File: config.mk
export PLATFORM = ihp-sg13g2
export DESIGN_NAME = spawn_scheduler
export DESIGN_NICKNAME = d
export VERILOG_FILES = /design/src/rtl/spawn_pkg.sv /design/src/rtl/spawn_type_picker.sv /design/src/rtl/spawn_scheduler.sv
export SDC_FILE = /design/constraint.sdc
export NUM_CORES = 1
export LEC_CHECK = 0
export BUFFER_PORTS_ARGS = -buffer_cell sg13g2_buf_2
export CAP_MARGIN = 0
export CORE_MARGIN = 24
export CORE_UTILIZATION = 35
export DETAILED_ROUTE_END_ITERATION = 12
export GPL_TIMING_DRIVEN = 0
export SLEW_MARGIN = 10
export SYNTH_ARGS = -nofsm -noshare
export SYNTH_HDL_FRONTEND = slang
export SYNTH_SLANG_ARGS = --single-unit
File: constraint.sdc
create_clock -name clk -period 3.4 [get_ports clk]
set_input_delay 1.02 -clock clk [delete_from_list [all_inputs] [get_ports clk]]
set_output_delay 1.02 -clock clk [all_outputs]
set_load 0.01 [all_outputs]
File: src/rtl/spawn_pkg.sv
// Shared types and helpers for the ring-queue spawn schedulers.
`default_nettype none
package spawn_pkg;

   typedef enum logic [2:0] {
      S_IDLE    = 3'd0,
      S_RUN     = 3'd1,
      S_SPAWN   = 3'd2,
      S_UPDATE  = 3'd3,
      S_SETTLE  = 3'd4,
      S_REMOVE  = 3'd5,
      S_CRASHED = 3'd6
   } state_t;

   localparam int TYPE_NONE = 0;

   function automatic int unsigned mod_incr(input int unsigned v, input int unsigned m);
      return (v + 32'd1 >= m) ? 32'd0 : v + 32'd1;
   endfunction

   function automatic int unsigned mod_decr(input int unsigned v, input int unsigned m);
      return (v == 32'd0) ? m - 32'd1 : v - 32'd1;
   endfunction

endpackage
`default_nettype wire

File: src/rtl/spawn_type_picker.sv
// Combinational type selection: rotate candidates from rng, gate on speed and duplicate history.
`default_nettype none
module spawn_type_picker #(
   parameter int TYPES     = 3,
   parameter int DUP_LIMIT = 2,
   parameter int TYPE_W    = 2,
   parameter int CNT_W     = 3
) (
   input  logic [15:0]                  rng,
   input  logic [14:0]                  speed,
   input  logic [TYPES*15-1:0]          min_speed,
   input  logic [DUP_LIMIT*TYPE_W-1:0]  history,
   input  logic [CNT_W-1:0]             count,
   output logic                         valid,
   output logic [TYPE_W-1:0]            pick_type
);

   logic [TYPES-1:0] accept;

   // History is newest-first; a repeat only blocks once the queue holds DUP_LIMIT entries.
   generate
      for (genvar t = 0; t < TYPES; t++) begin : g_accept
         logic [DUP_LIMIT-1:0] same;
         for (genvar k = 0; k < DUP_LIMIT; k++) begin : g_hist
            assign same[k] = (history[k*TYPE_W +: TYPE_W] == TYPE_W'(t + 1));
         end
         assign accept[t] = (speed >= min_speed[t*15 +: 15]) &&
                            !((count >= CNT_W'(DUP_LIMIT)) && (&same));
      end
   endgenerate

   always_comb begin
      valid     = 1'b0;
      pick_type = '0;
      for (int i = 0; i < TYPES; i++) begin
         for (int t = 0; t < TYPES; t++) begin
            if (!valid && accept[t] &&
                (((32'(rng) + 32'(i)) % 32'(TYPES)) == 32'(t))) begin
               valid     = 1'b1;
               pick_type = TYPE_W'(t + 1);
            end
         end
      end
   end

endmodule
`default_nettype wire

File: src/rtl/spawn_scheduler.sv
// Ring-queue scheduler: spawns entities into slots, strobes updates, retires finished front slots.
`default_nettype none
module spawn_scheduler
   import spawn_pkg::*;
#(
   parameter int SLOTS         = 7,
   parameter int TYPES         = 3,
   parameter int DUP_LIMIT     = 2,
   parameter int PROB_BITS     = 0,
   parameter int SETTLE_CYCLES = 1,
   parameter int GAME_WIDTH    = 640,
   localparam int TYPE_W       = $clog2(TYPES + 1),
   localparam int PTR_W        = $clog2(SLOTS),
   localparam int CNT_W        = $clog2(SLOTS + 1)
) (
   input  logic                     clk,
   input  logic                     rst,
   input  logic                     tick,
   input  logic                     start,
   input  logic                     crash,
   input  logic                     enable,
   input  logic [15:0]              rng,
   input  logic [14:0]              speed,
   input  logic [TYPES*15-1:0]      min_speed,
   input  logic [SLOTS-1:0]         slot_visible,
   input  logic [SLOTS-1:0]         slot_remove,
   input  logic [SLOTS*11-1:0]      slot_x,
   input  logic [SLOTS*10-1:0]      slot_width,
   input  logic [SLOTS*11-1:0]      slot_gap,
   output logic [SLOTS-1:0]         slot_start,
   output logic [SLOTS*TYPE_W-1:0]  slot_type,
   output logic                     slot_update,
   output logic [PTR_W-1:0]         front,
   output logic [PTR_W-1:0]         back,
   output logic [CNT_W-1:0]         count,
   output logic                     done,
   output logic                     overflow
);

   localparam int SET_W = (SETTLE_CYCLES > 1) ? $clog2(SETTLE_CYCLES) : 1;

   state_t                      state, next_state;
   logic [TYPE_W-1:0]           type_q [SLOTS];
   logic [SET_W-1:0]            settle_cnt;
   logic [10:0]                 x_arr  [SLOTS];
   logic [9:0]                  w_arr  [SLOTS];
   logic [10:0]                 g_arr  [SLOTS];
   logic [PTR_W-1:0]            last;
   logic [PTR_W-1:0]            hist_idx;
   logic [DUP_LIMIT*TYPE_W-1:0] history;
   logic signed [12:0]          edge_sum;
   logic                        gap_ok, prob_ok, want, full, remove_ok, crash_hit, settle_last;
   logic                        pick_valid;
   logic [TYPE_W-1:0]           pick_type;

   generate
      for (genvar i = 0; i < SLOTS; i++) begin : g_slots
         assign x_arr[i]                       = slot_x[i*11 +: 11];
         assign w_arr[i]                       = slot_width[i*10 +: 10];
         assign g_arr[i]                       = slot_gap[i*11 +: 11];
         assign slot_type[i*TYPE_W +: TYPE_W]  = type_q[i];
      end
      if (PROB_BITS == 0) begin : g_no_prob
         assign prob_ok = 1'b1;
      end else begin : g_prob
         assign prob_ok = (rng[PROB_BITS-1:0] == '0);
      end
   endgenerate

   assign last = PTR_W'(mod_decr(32'(back), SLOTS));

   // Right edge of the newest entity; a new one may follow once it has scrolled inside the screen.
   assign edge_sum = $signed({{2{x_arr[last][10]}}, x_arr[last]})
                   + $signed({3'b000, w_arr[last]})
                   + $signed({2'b00, g_arr[last]});
   assign gap_ok      = (edge_sum < $signed(13'(GAME_WIDTH)));
   assign want        = enable && prob_ok && ((count == '0) || (slot_visible[last] && gap_ok));
   assign full        = (count == CNT_W'(SLOTS));
   assign remove_ok   = (count != '0) && slot_remove[front];
   assign crash_hit   = crash && (state != S_IDLE);
   assign settle_last = (settle_cnt == SET_W'(SETTLE_CYCLES - 1));

   always_comb begin
      history  = '0;
      hist_idx = back;
      for (int k = 0; k < DUP_LIMIT; k++) begin
         hist_idx                          = PTR_W'(mod_decr(32'(hist_idx), SLOTS));
         history[k*TYPE_W +: TYPE_W]       = type_q[hist_idx];
      end
   end

   spawn_type_picker #(
      .TYPES     (TYPES),
      .DUP_LIMIT (DUP_LIMIT),
      .TYPE_W    (TYPE_W),
      .CNT_W     (CNT_W)
   ) u_picker (
      .rng       (rng),
      .speed     (speed),
      .min_speed (min_speed),
      .history   (history),
      .count     (count),
      .valid     (pick_valid),
      .pick_type (pick_type)
   );

   always_ff @(posedge clk) begin
      if (rst) state <= S_IDLE;
      else     state <= next_state;
   end

   always_comb begin
      next_state  = state;
      slot_update = (state == S_UPDATE);
      case (state)
         S_IDLE:    if (start) next_state = S_RUN;
         S_RUN:     if (tick)  next_state = S_SPAWN;
         S_SPAWN:   next_state = S_UPDATE;
         S_UPDATE:  next_state = (SETTLE_CYCLES == 0) ? S_REMOVE : S_SETTLE;
         S_SETTLE:  if (settle_last) next_state = S_REMOVE;
         S_REMOVE:  if (!remove_ok)  next_state = S_RUN;
         S_CRASHED: next_state = S_CRASHED;
         default:   next_state = S_IDLE;
      endcase
      if (crash_hit) next_state = S_CRASHED;
   end

   always_ff @(posedge clk) begin
      if (rst) begin
         front      <= '0;
         back       <= '0;
         count      <= '0;
         slot_start <= '0;
         done       <= 1'b0;
         overflow   <= 1'b0;
         settle_cnt <= '0;
         for (int i = 0; i < SLOTS; i++) type_q[i] <= TYPE_W'(TYPE_NONE);
      end else begin
         done       <= 1'b0;
         settle_cnt <= (state == S_SETTLE) ? settle_cnt + SET_W'(1) : '0;
         if (!crash_hit) begin
            if (state == S_SPAWN && want) begin
               if (full) begin
                  overflow <= 1'b1;
               end else if (pick_valid) begin
                  slot_start[back] <= 1'b1;
                  type_q[back]     <= pick_type;
                  back             <= PTR_W'(mod_incr(32'(back), SLOTS));
                  count            <= count + CNT_W'(1);
               end
            end
            if (state == S_REMOVE) begin
               if (remove_ok) begin
                  slot_start[front] <= 1'b0;
                  type_q[front]     <= TYPE_W'(TYPE_NONE);
                  front             <= PTR_W'(mod_incr(32'(front), SLOTS));
                  count             <= count - CNT_W'(1);
               end else begin
                  done <= 1'b1;
               end
            end
         end
      end
   end

endmodule
`default_nettype wire
After elaboration in Yosys (flattened, before gate mapping) --
Memory sizes are Yosys's and may differ from the RTL's. Cells that the tools add are included.
Word-level totals: output and inout port bits 33, input port bits 320, memory bits (writable) 14, bits in registers 22, memories kept 1, word-level logic and storage cells 213
Memory list:
- type_q | depth 7, width 2, read ports 9, clocked after memory_dff 0, wr ports 7, line spawn_scheduler.sv:43 | logic [TYPE_W-1:0] type_q [SLOTS];
Operators by class: bitwise gates (word level) 8, div/mod/pow operators 3, add/sub/neg operators 11, eq/ne operators 27, reduce and logical (&&, ||, !) cells 64, multiplexer cells 77, magnitude comparators 13
Operators by type and width (count):
- $eq A32 B1 Y1 const B | 3
- $eq A32 B2 Y1 const B | 3
- $logic_not A32 Y1 | 3
- $bmux W11 S3 | 2
- $mod A32 B2 Y32 const B | 2
- $mux W7 | 7
- $mux W3 | 16
- $ge A15 B15 Y1 | 3
- $mux W11 | 4
- $mod A16 B2 Y32 const B | 1
- $bmux W10 S3 | 1
- $logic_and A1 B1 Y1 | 30
- $mux W1 | 30
- $pmux W3 S7 | 1
- $mux W10 | 2
- $mux W2 | 10
- $add A16 B1 Y17 const B | 1
- $add A16 B2 Y17 const B | 1
- $add A12 B12 Y13 | 1
- $lt A13 B11 Y1 const B | 1
- $add A11 B11 Y12 | 1
- $eq A3 B3 Y1 const B | 4
- $logic_not A3 Y1 | 4
- $lt A3 B4 Y1 const B | 3
- other kinds (29) | 69

Logic depth before layout (Yosys ltp) --
Gate-level depths: netlist of run 1. An unclocked memory read counts as a cell.
depth in word-level cells 53, mapped depth 21, gate-level depth less buffers 15

Modules after synthesis --
A second synthesis of run 1 with hierarchy kept.
Unflattened totals: cell total of the unflattened synthesis 1284, area total of the unflattened synthesis 14868.3 µm²
By module, submodules not included:
- spawn_scheduler | area each 11706.2 µm², cells each 957, seq. area each 1763.6 µm², times used 1
- spawn_type_picker | area each 3162.1 µm², cells each 327, seq. area each 0.0 µm², times used 1

Least setup slack after synthesis of run 1 --
OpenSTA, ideal clock, no wires.
path type input -> register, from input port rng[12], to memory type_q[6][1], buffers on the path 6, data required time 3.283 ns, path slack 0.208 ns, stages 20, setup time 0.117 ns, data arrival time 3.075 ns, cell sequence buf_4 -> nor2b_2 -> a22oi_1 -> o21ai_1 -> a221oi_1 -> buf_2 -> a22oi_1 -> nand3b_1 -> buf_4 -> or2_1 -> buf_4 -> a221oi_1 -> and2_1 -> buf_8 -> o21ai_1 -> a221oi_1 -> nor3_1 -> a221oi_1 -> buf_2 -> a21o_1
RTL lines:
- start, declared | line spawn_scheduler.sv:22 | input logic [15:0] rng,
- end, declared | line spawn_scheduler.sv:43

==> qor.yml, run 1 <==
drt:
  num_vias: 11200
  drc: 0
  routed_wl_um: 57600
  wl_per_cell_um: 32.5
  drt_iter0_drc: 886
  vias_per_cell: 6.34
  firstDrtPassIters: 5
  drtAntennaViolNets: 0
cts:
  clockBufferDepth: 2
  ctsRootBufferMaster: "buf_8"
  cts_tree: "built"
  clk_pin_slew_ps: 30
  cts.sinks: 36
  htreeDepth: 3
  cts_buffers: 9
  worstSkewPairLatency_ps: 170
global_route:
  grt_max_degree: 9
  grt_util_metal3_pct: 19.2
  grt_pass1_wl_um: 80300
  antenna_found_initial: 0
  first_global_vias: 10700
  grt_overflow_total: 0
  use_metal2_pct: 27.3
  groute.usage.overall_pct: 11.6
  busiest_layer: "Metal2"
  metal4_usage_pct: 0.822
timing:
  worst_slew_pin_slew_ps: 310
  drv_slew: 0
  whs_ps: 275
  setup_ws_ps: 0.240
  clock_skew_ps: 5.64
  period_minus_slack_ps: 3400
  rsz0062_at_grt: "yes"
  timing.fmax_ghz: 0.294
  final.period_utilization_pct: 100
  drv_fanout: 0
  setup_viol: 0
  hold_viol_final: 0
  maxSlewHeadroom_pct: 87.6
place:
  place_congestion: 0.634
  portBuffers: 338
  place_hpwl_um: 49500
  place_ws_ps: -590
  placedCellCount: 1714
pwr:
  p_leak_nw: 1360
  power_density_nw_per_um2: 92.5
  ir_drop_mv: 2.01
logic_synthesis:
  syn-mean-instance-area_um2: 11.0
  synth_ff_type: "dfrbpq_1"
  yosys.area.top_type: "dfrbpq_1"
  ys_seq_area_share_pct: 12.6
  synth_cells: 1267
  synth_cell_types: 41
  synthTopCellsByCount: "o21ai_1, inv_1, nor2_1"
  synth.area.top_cells: "dfrbpq_1, o21ai_1, nand2b_1, mux2_1, a21oi_1"
  yosysMostFrequentCell: "o21ai_1"
  ys_ff_latch: 36
  syn_area_um2: 14000
  synth.top_cell.area_share_pct: 12.6
  ys_warn_count: 1
setup_path:
  worst-path-stages: 20
  crit_fanout: 8
  cp_num_buf_inv: 5
  rr_worst_depth: 23
  cpMostUsedCell: "a221oi_1"
  crit_family: "compound AO/OA/AOI/OAI gates"
  path_class: "in2reg"
  r2r_setup_slack_ps: 170
  critPathLaunch: "rng[13]"
  endpoint_kind: "flip-flop"
  r2r-start: "back[1]"
  rr_endpoint: "type_q[5][1]"
  crit_end: "type_q[0][1]"
  start_kind: "input pin"
  max_stage_delay_ps: 190
  worstPathCellList: "buf_16, buf_16, buf_16, nor2b_2, mux2_1, a221oi_1, a21oi_2, buf_4, o21ai_1, nand3_1, nor4_2, a221oi_1, o21ai_1, or2_2, o21ai_1, a221oi_1, nor3_1, a221oi_1, buf_2, a21o_1"
  cp_slowest_cell: "o21ai_1"
  cp.arrival_ps: 3450
  cp.required_ps: 3450
finish:
  antenna_cells: 0
  stdcell_count: 1773
  fin_nets: 2091
  area_growth_pct: 34.6
  layout-drive-gt1-share_pct: 28.6
die:
  taps: 0
  die_h_um: 248
  core-area_um2: 39200
  io_pins: 353
  start_util_pct: 35.6
  rows: 52
  die_x_um: 248
  die_area_um2: 61400
job:
  drv_cap: 0
min_path:
  min_path_type: "reg2reg"
outcome:
  outcome: "completed"
## power breakdown
| part | switching [mW] | internal (mW) |
|---|---|---|
| Combinational | 0.442 | 0.381 |
| Clock | 0.119 | 0.197 |
| Sequential | 0.00403 | 0.595 |
## layout by cell type, fill, tap and decap left out, drive strengths merged
| cell type | count |
|---|---|
| nand2 | 103 |
| and2 | 38 |
| mux2 | 45 |
| xor2 | 6 |
| a21oi | 94 |
| dfrbpq | 36 |
| or3 | 5 |
| xnor2 | 18 |
| and4 | 3 |
| nand4 | 13 |
| or2 | 18 |
| tiehi | 36 |
| mux4 | 6 |
| and3 | 19 |
| nand3b | 8 |
| a221oi | 50 |
| nand3 | 59 |
| nor4 | 10 |
| a21o | 29 |
| inv | 117 |
| or4 | 7 |
| o21ai | 144 |
| a22oi | 62 |
| nand2b | 97 |
| nor3 | 34 |
| buf | 572 |
| nor2b | 38 |
| nor2 | 106 |
## flip-flops by register name, summed over array words and instances, names as in the netlist
| name | count |
|---|---|
| back | 3 |
| count | 3 |
| done | 1 |
| front | 3 |
| overflow | 1 |
| settle_cnt | 1 |
| slot_start | 7 |
| state | 3 |
| type_q | 14 |
## worst min path at each step
stage | to | cells after the start | startpoint | slack [ps]
2_1_floorplan | settle_cnt | 1 | settle_cnt | 240
3_3_place_gp | settle_cnt | 1 | settle_cnt | 250
3_5_place_dp | settle_cnt | 1 | settle_cnt | 260
4_1_cts | settle_cnt | 1 | settle_cnt | 270
5_1_grt | settle_cnt | 1 | settle_cnt | 270
6_report | settle_cnt | 1 | settle_cnt | 280
## cells by family (layout without fill, tap and decap cells)
logic type,count (synthesis),after routing,share of synthesized area (%)
flip-flops,36,36,12.6
AO/OA/AOI/OAI,379,379,28.4
multiplexers,51,51,7.48
AND/OR/NAND/NOR,558,558,35.4
buffers and inverters,218,689,13.6
XOR/XNOR,24,24,2.49
other,1,36,0.0519
## per-stage QoR
| step | power [mW] | util, % | setup TNS, ps | area (um2) |
|---|---|---|---|---|
| detailed placement | 1.36 | 45.4 | -12760 | 17800 |
| finish | 1.74 | 47.9 | 0 | 18800 |
| CTS | 1.70 | 46.5 | 0 | 18300 |
| global route | 1.84 | 47.9 | -2260 | 18800 |
| floorplan | 1.08 | - | 0 | 14200 |
| global placement | 1.32 | 44.1 | -2820 | 17300 |
## cell type report
type,count,area (um2)
plain buffers,103,1280
multi-input cells,1012,10400
flip-flops and latches,36,1770
clock inverters,4,21.8
inverters,113,624
tie cells,36,261
fillers,2586,20400
repair buffers,460,4280
clock buffers,9,212
## repair_timing
action	4_1_cts	5_1_grt
hold buffers	0	0
pin swaps	18	47
endpoints found under the setup margin	28	25
resized for setup	27	58
setup buffers	16	32
## per-layer routing
metal   routed length [um]  share of wire (%)
Metal4                4410                7.7
Metal2               26900                 47
Metal3               26200                 45
Metal5                 124               0.22
Note: power is estimated with default switching activity, not from simulation.
==> run 2: changes to the inputs <==
GPL_ROUTABILITY_DRIVEN = 0   (was unset)
PLACE_DENSITY = 0.69   (was unset)
==> run 2 against run 1 <==
Compared with the run above: combinational power decreased by 1%; sequential power about the same; largest power group unchanged; register-to-register slack got worse by 30 ps; core utilization decreased by 0.17 points; highest routed layer unchanged; critical path type unchanged; critical path depth increased by 2.
==> qor.yml, run 2 (synthesized netlist as in run 1, its figures left out) <==
drt:
  routed_wl_um: 56200
  metal2Wirelength_um: 26200
  drc: 0
  wl_per_cell_um: 31.7
  vias_per_cell: 6.28
  num_vias: 11100
  drt_iter0_drc: 949
  wl_metal4_um: 4620
  firstDrtPassIters: 7
  metal3WireLength_um: 25100
  drtAntennaViolNets: 0
global_route:
  grt_pass1_wl_um: 79000
  groute.usage.overall_pct: 11.4
  grt_max_degree: 9
  first_global_vias: 10600
  antenna_found_initial: 0
  grt_overflow_total: 0
timing:
  drv_fanout: 0
  setup_ws_ps: 63.2
  worst_slew_pin_slew_ps: 391
  whs_ps: 265
  hold_viol_final: 0
  clock_skew_ps: 8.53
  maxSlewHeadroom_pct: 84.4
  rsz0062_at_grt: "yes"
  timing.fmax_ghz: 0.300
  setup_tns_ps: 0
  setup_viol: 0
  final.period_utilization_pct: 98.1
  drv_slew: 0
  period_minus_slack_ps: 3340
finish:
  largest_registers: "type_q: 14 flops, slot_start: 7 flops"
  final_common_cell: "buf_2"
  antenna_cells: 0
  area_growth_pct: 34.2
  top_register: "type_q"
  largest_reg_flops: 14
  fin_util_pct: 47.8
  nFillCells: 2550
  layout-drive-gt1-share_pct: 28.4
  final_cell_mix: "buf_2, o21ai_1, inv_1"
  fin_nets: 2091
  stdcell_area_um2: 18700
cts:
  cts_hold_buf: 0
  cts_tree: "built"
  cts_buffers: 9
  clk_pin_slew_ps: 30
  cts.sinks: 36
  htreeDepth: 3
  worstSkewPairLatency_ps: 180
  clockBufferDepth: 2
  ctsRootBufferMaster: "buf_8"
job:
  drv_cap: 0
place:
  place_ws_ps: -587
  portBuffers: 338
  dpl-instance-area_um2: 17800
  place_hpwl_um: 48600
setup_path:
  crit_fanout: 8
  path_class: "in2reg"
  start_kind: "input pin"
  cp.required_ps: 3460
  cp.arrival_ps: 3390
  endpoint_kind: "flip-flop"
die:
  taps: 0
  die_h_um: 248
  start_util_pct: 35.6
  io_pins: 353
  die_x_um: 248
  die_area_um2: 61400
  rows: 52
  core-area_um2: 39200
min_path:
  min_path_type: "reg2reg"
pwr:
  p_leak_nw: 1370
  power_density_nw_per_um2: 92.5
  ir_drop_mv: 2.20
outcome:
  outcome: "completed"
-- run 2: metal layers --
layer	GRT usage, %	part of all wire [%]	vias up
Metal2	27.1	47	5120
Metal5	0.0337	0.38	-
Metal1	-	-	5416
Metal4	1.09	8.2	27
Metal3	18.4	45	574
-- run 2: stage by stage --
stage	instances	total power, mW
final	1773	1.73
after global routing	1773	1.83
after CTS	1745	1.69
after detailed placement	1714	1.35
after global placement	1640	1.32
after floorplan	1302	1.08
-- run 2: cell type report --
type | count | area (um2) | share of cell area [%]
multi-input cells | 1012 | 10400 | 55.3
repair buffers | 459 | 4190 | 22.4
flip-flops and latches | 36 | 1770 | 9.42
plain buffers | 104 | 1300 | 6.93
inverters | 113 | 622 | 3.32
tie cells | 36 | 261 | 1.39
clock buffers | 9 | 212 | 1.13
clock inverters | 4 | 21.8 | 0.116
-- run 2: worst paths after layout --
kind / startpoint / end / slack, ps / cells after the start
worst max register to register: back[0] / type_q[0][1] / 140 / 21
worst min-delay path: settle_cnt / settle_cnt / 260 / 1
worst max-delay path: rng[13] / type_q[2][0] / 60 / 22
worst min register to register: settle_cnt / settle_cnt / 260 / 1
-- run 2: repair_timing --
item | CTS | global route
endpoints found under the setup margin | 28 | 26
pin swaps | 19 | 48
setup buffers | 18 | 30
hold endpoints to repair | 0 | 0
gates resized for setup | 26 | 52
-- run 2: worst max-delay path, cell delays in order --
cell      delay [ps]
buf_16            60
buf_16            70
buf_16            70
xnor2_1          110
a22oi_1          100
a21o_1           120
nand4_1           80
buf_2            110
buf_1             80
a22oi_1           70
o21ai_1           70
buf_4            100
or2_1            120
buf_8             90
a221oi_1         150
o21ai_1          120
or2_2            180
a221oi_1         150
nand3_1          120
o21ai_1          100
a21oi_2          150
mux2_1           140
-- run 2: power by group --
group | switching (mW) | internal (mW)
registers | 0.00415 | 0.595
clock network | 0.123 | 0.197
logic | 0.436 | 0.378
total | 0.564 | 1.17
==> run 3: changes to the inputs <==
PLACE_DENSITY = 0.68   (was 0.69)
SYNTH_HIERARCHICAL = 1   (was unset)
==> run 3 against run 2 <==
Compared with the run above: the run now ends with negative setup slack unresolved; core utilization up 2.7 points; area after synthesis up 6.4%; die area up 5.2%; design area up 11%; setup slack worse by 210 ps; total power up 17%; critical endpoint is now type_q[5][0]; largest cell class unchanged; largest power group unchanged.
==> qor.yml, run 3 <==
global_route:
  first_global_vias: 11400
  antenna_found_initial: 0
  grt_overflow_total: 0
  grt_max_degree: 9
  groute.usage.overall_pct: 11.5
  grt_pass1_wl_um: 84600
drt:
  top_layer_used: "Metal5"
  drt_iter0_drc: 906
  metal3WireLength_um: 26900
  wl_metal4_um: 4070
  drc: 0
  drtAntennaViolNets: 0
  firstDrtPassIters: 5
  vias_per_cell: 6.46
  wl_per_cell_um: 32.4
  routed_wl_um: 59900
  num_vias: 11900
  metal2Wirelength_um: 28900
finish:
  final_common_cell: "buf_2"
  antenna_cells: 0
  largest_reg_flops: 14
  stdcell_area_um2: 20800
  area_growth_pct: 40.1
  final_cell_mix: "buf_2, buf_1, o21ai_1"
  layout-drive-gt1-share_pct: 30.2
  fin_util_pct: 50.5
  largest_registers: "type_q: 14 flops, slot_start: 7 flops"
  top_register: "type_q"
  fin_nets: 2167
timing:
  rsz0062_at_grt: "yes"
  period_minus_slack_ps: 3540
  clock_skew_ps: 3.10
  final.period_utilization_pct: 104
  hold_viol_final: 0
  setup_ws_ps: -144
  worst_slew_pin_slew_ps: 469
  drv_fanout: 0
  setup_tns_ps: -1860
  timing.fmax_ghz: 0.282
  whs_ps: 285
  setup_viol: 21
  drv_slew: 0
  maxSlewHeadroom_pct: 81.3
die:
  core-area_um2: 41300
  taps: 0
  start_util_pct: 36.0
  die_area_um2: 64600
  io_pins: 353
  rows: 53
  die_x_um: 254
  die_h_um: 254
pwr:
  p_leak_nw: 1410
  ir_drop_mv: 7.69
  power_density_nw_per_um2: 97.2
logic_synthesis:
  ys_ff_latch: 36
  yosysMostFrequentCell: "nor2_1"
  synth.top_cell.area_share_pct: 11.9
  syn-mean-instance-area_um2: 11.6
  syn_area_um2: 14900
  synthTopCellsByCount: "nor2_1, o21ai_1, nand2_1"
  synth.area.top_cells: "dfrbpq_1, mux2_1, a221oi_1, o21ai_1, nor2_1"
  ys_seq_area_share_pct: 11.9
  synth_ff_type: "dfrbpq_1"
  synth_cell_types: 47
  ys_warn_count: 4
  synth_cells: 1284
  yosys.area.top_type: "dfrbpq_1"
cts:
  cts_tree: "built"
  clk_pin_slew_ps: 30
  cts_buffers: 9
  worstSkewPairLatency_ps: 170
  htreeDepth: 3
  clockBufferDepth: 2
  cts.sinks: 36
  ctsRootBufferMaster: "buf_8"
  cts_hold_buf: 0
setup_path:
  cp.required_ps: 3450
  cpMostUsedCell: "o21ai_1"
  cp.arrival_ps: 3590
  cp_slowest_cell: "or4_1"
  start_kind: "input pin"
  endpoint_kind: "flip-flop"
  path_class: "in2reg"
  max_stage_delay_ps: 270
  crit_fanout: 4
  worstPathCellList: "buf_2, nor2b_2, o21ai_1, a22oi_1, o21ai_1, a221oi_1, a21oi_2, o21ai_1, o21ai_1, a221oi_1, o21ai_1, o21ai_1, a21oi_2, or4_1, and2_2, and2_2, buf_1, buf_1, or2_1, and3_1, or4_1, mux2_1"
outcome:
  outcome: "complete, but fails checks"
  violations: "negative setup slack"
place:
  place_ws_ps: -1840
  portBuffers: 346
  place_hpwl_um: 50800
  dpl-instance-area_um2: 18800
job:
  drv_cap: 0
min_path:
  min_path_type: "reg2reg"
run 3: cell count changes in the layout (fill, tap and decap cells not counted), moves of 12 or more:
| cell | before | now |
|---|---|---|
| a21o_1 | 29 | 54 |
| or3_1 | 5 | 24 |
| buf_16 | 5 | 23 |
| buf_8 | 23 | 37 |
| buf_4 | 34 | 22 |
| o21ai_1 | 144 | 112 |
| nand2b_1 | 97 | 68 |
| a221oi_1 | 50 | 72 |
| mux2_1 | 45 | 68 |
| inv_1 | 115 | 82 |
| buf_1 | 102 | 140 |
| nor3_1 | 33 | 47 |
| nand3_1 | 59 | 44 |
run 3: final cells by class:
class | instances | area, um2
Fill cell | 2571 | 20400
Inverter | 82 | 472
Buffer | 87 | 1530
Clock buffer | 9 | 212
Clock inverter | 4 | 21.8
Sequential cell | 36 | 1770
Multi-Input combinational cell | 1070 | 11400
Tie cell | 36 | 261
Timing Repair Buffer | 525 | 5130
run 3: final timing paths:
check | from | end | slack (ps) | depth (start not counted)
max | min_speed[30] | type_q[5][0] | -140 | 22
min reg2reg | overflow | overflow | 290 | 2
min | overflow | overflow | 290 | 2
max reg2reg | back[0] | type_q[5][0] | -60 | 31
run 3: timing repair:
item                                    in CTS  in global routing
endpoints found under the setup margin      28                 28
gates resized for setup                    122                 46
setup buffers                               54                 55
pin swaps                                   57                 68
run 3: cells by family after synthesis:
| kind of cell | count (synthesis) | synth area share [%] |
|---|---|---|
| buffers and inverters | 177 | 12.0 |
| DFF | 36 | 11.9 |
| AOI/OAI and AO/OA | 393 | 28.9 |
| other | 1 | 0.0488 |
| and+or+nand+nor | 591 | 36.5 |
| muxes | 74 | 9.46 |
| xor gates and xnor gates | 12 | 1.17 |
run 3: stage by stage:
step	power (mW)	cells
floorplan	1.23	1319
global placement	1.53	1665
detailed placement	1.57	1737
CTS	1.95	1798
global route	2.13	1849
finish	2.02	1849
run 3: worst max-delay path, delay by kind of cell:
family,cells,cell delay (ps)
buffers and inverters,3,210
and+or+nand+nor,7,1060
muxes,1,150
AOI/OAI and AO/OA,11,1160
run 3: layer usage:
metal,GRT usage (%),up-vias
Metal1,-,5748
Metal2,27.6,5608
Metal3,18.6,567
Metal4,0.867,15
Metal5,0,-
run 3: report_power, final:
part           internal, mW  switching [mW]  total [mW]
registers             0.603          0.0103       0.613
clock network         0.197           0.116       0.315
logic                 0.527           0.570        1.10
total                  1.33           0.696        2.02
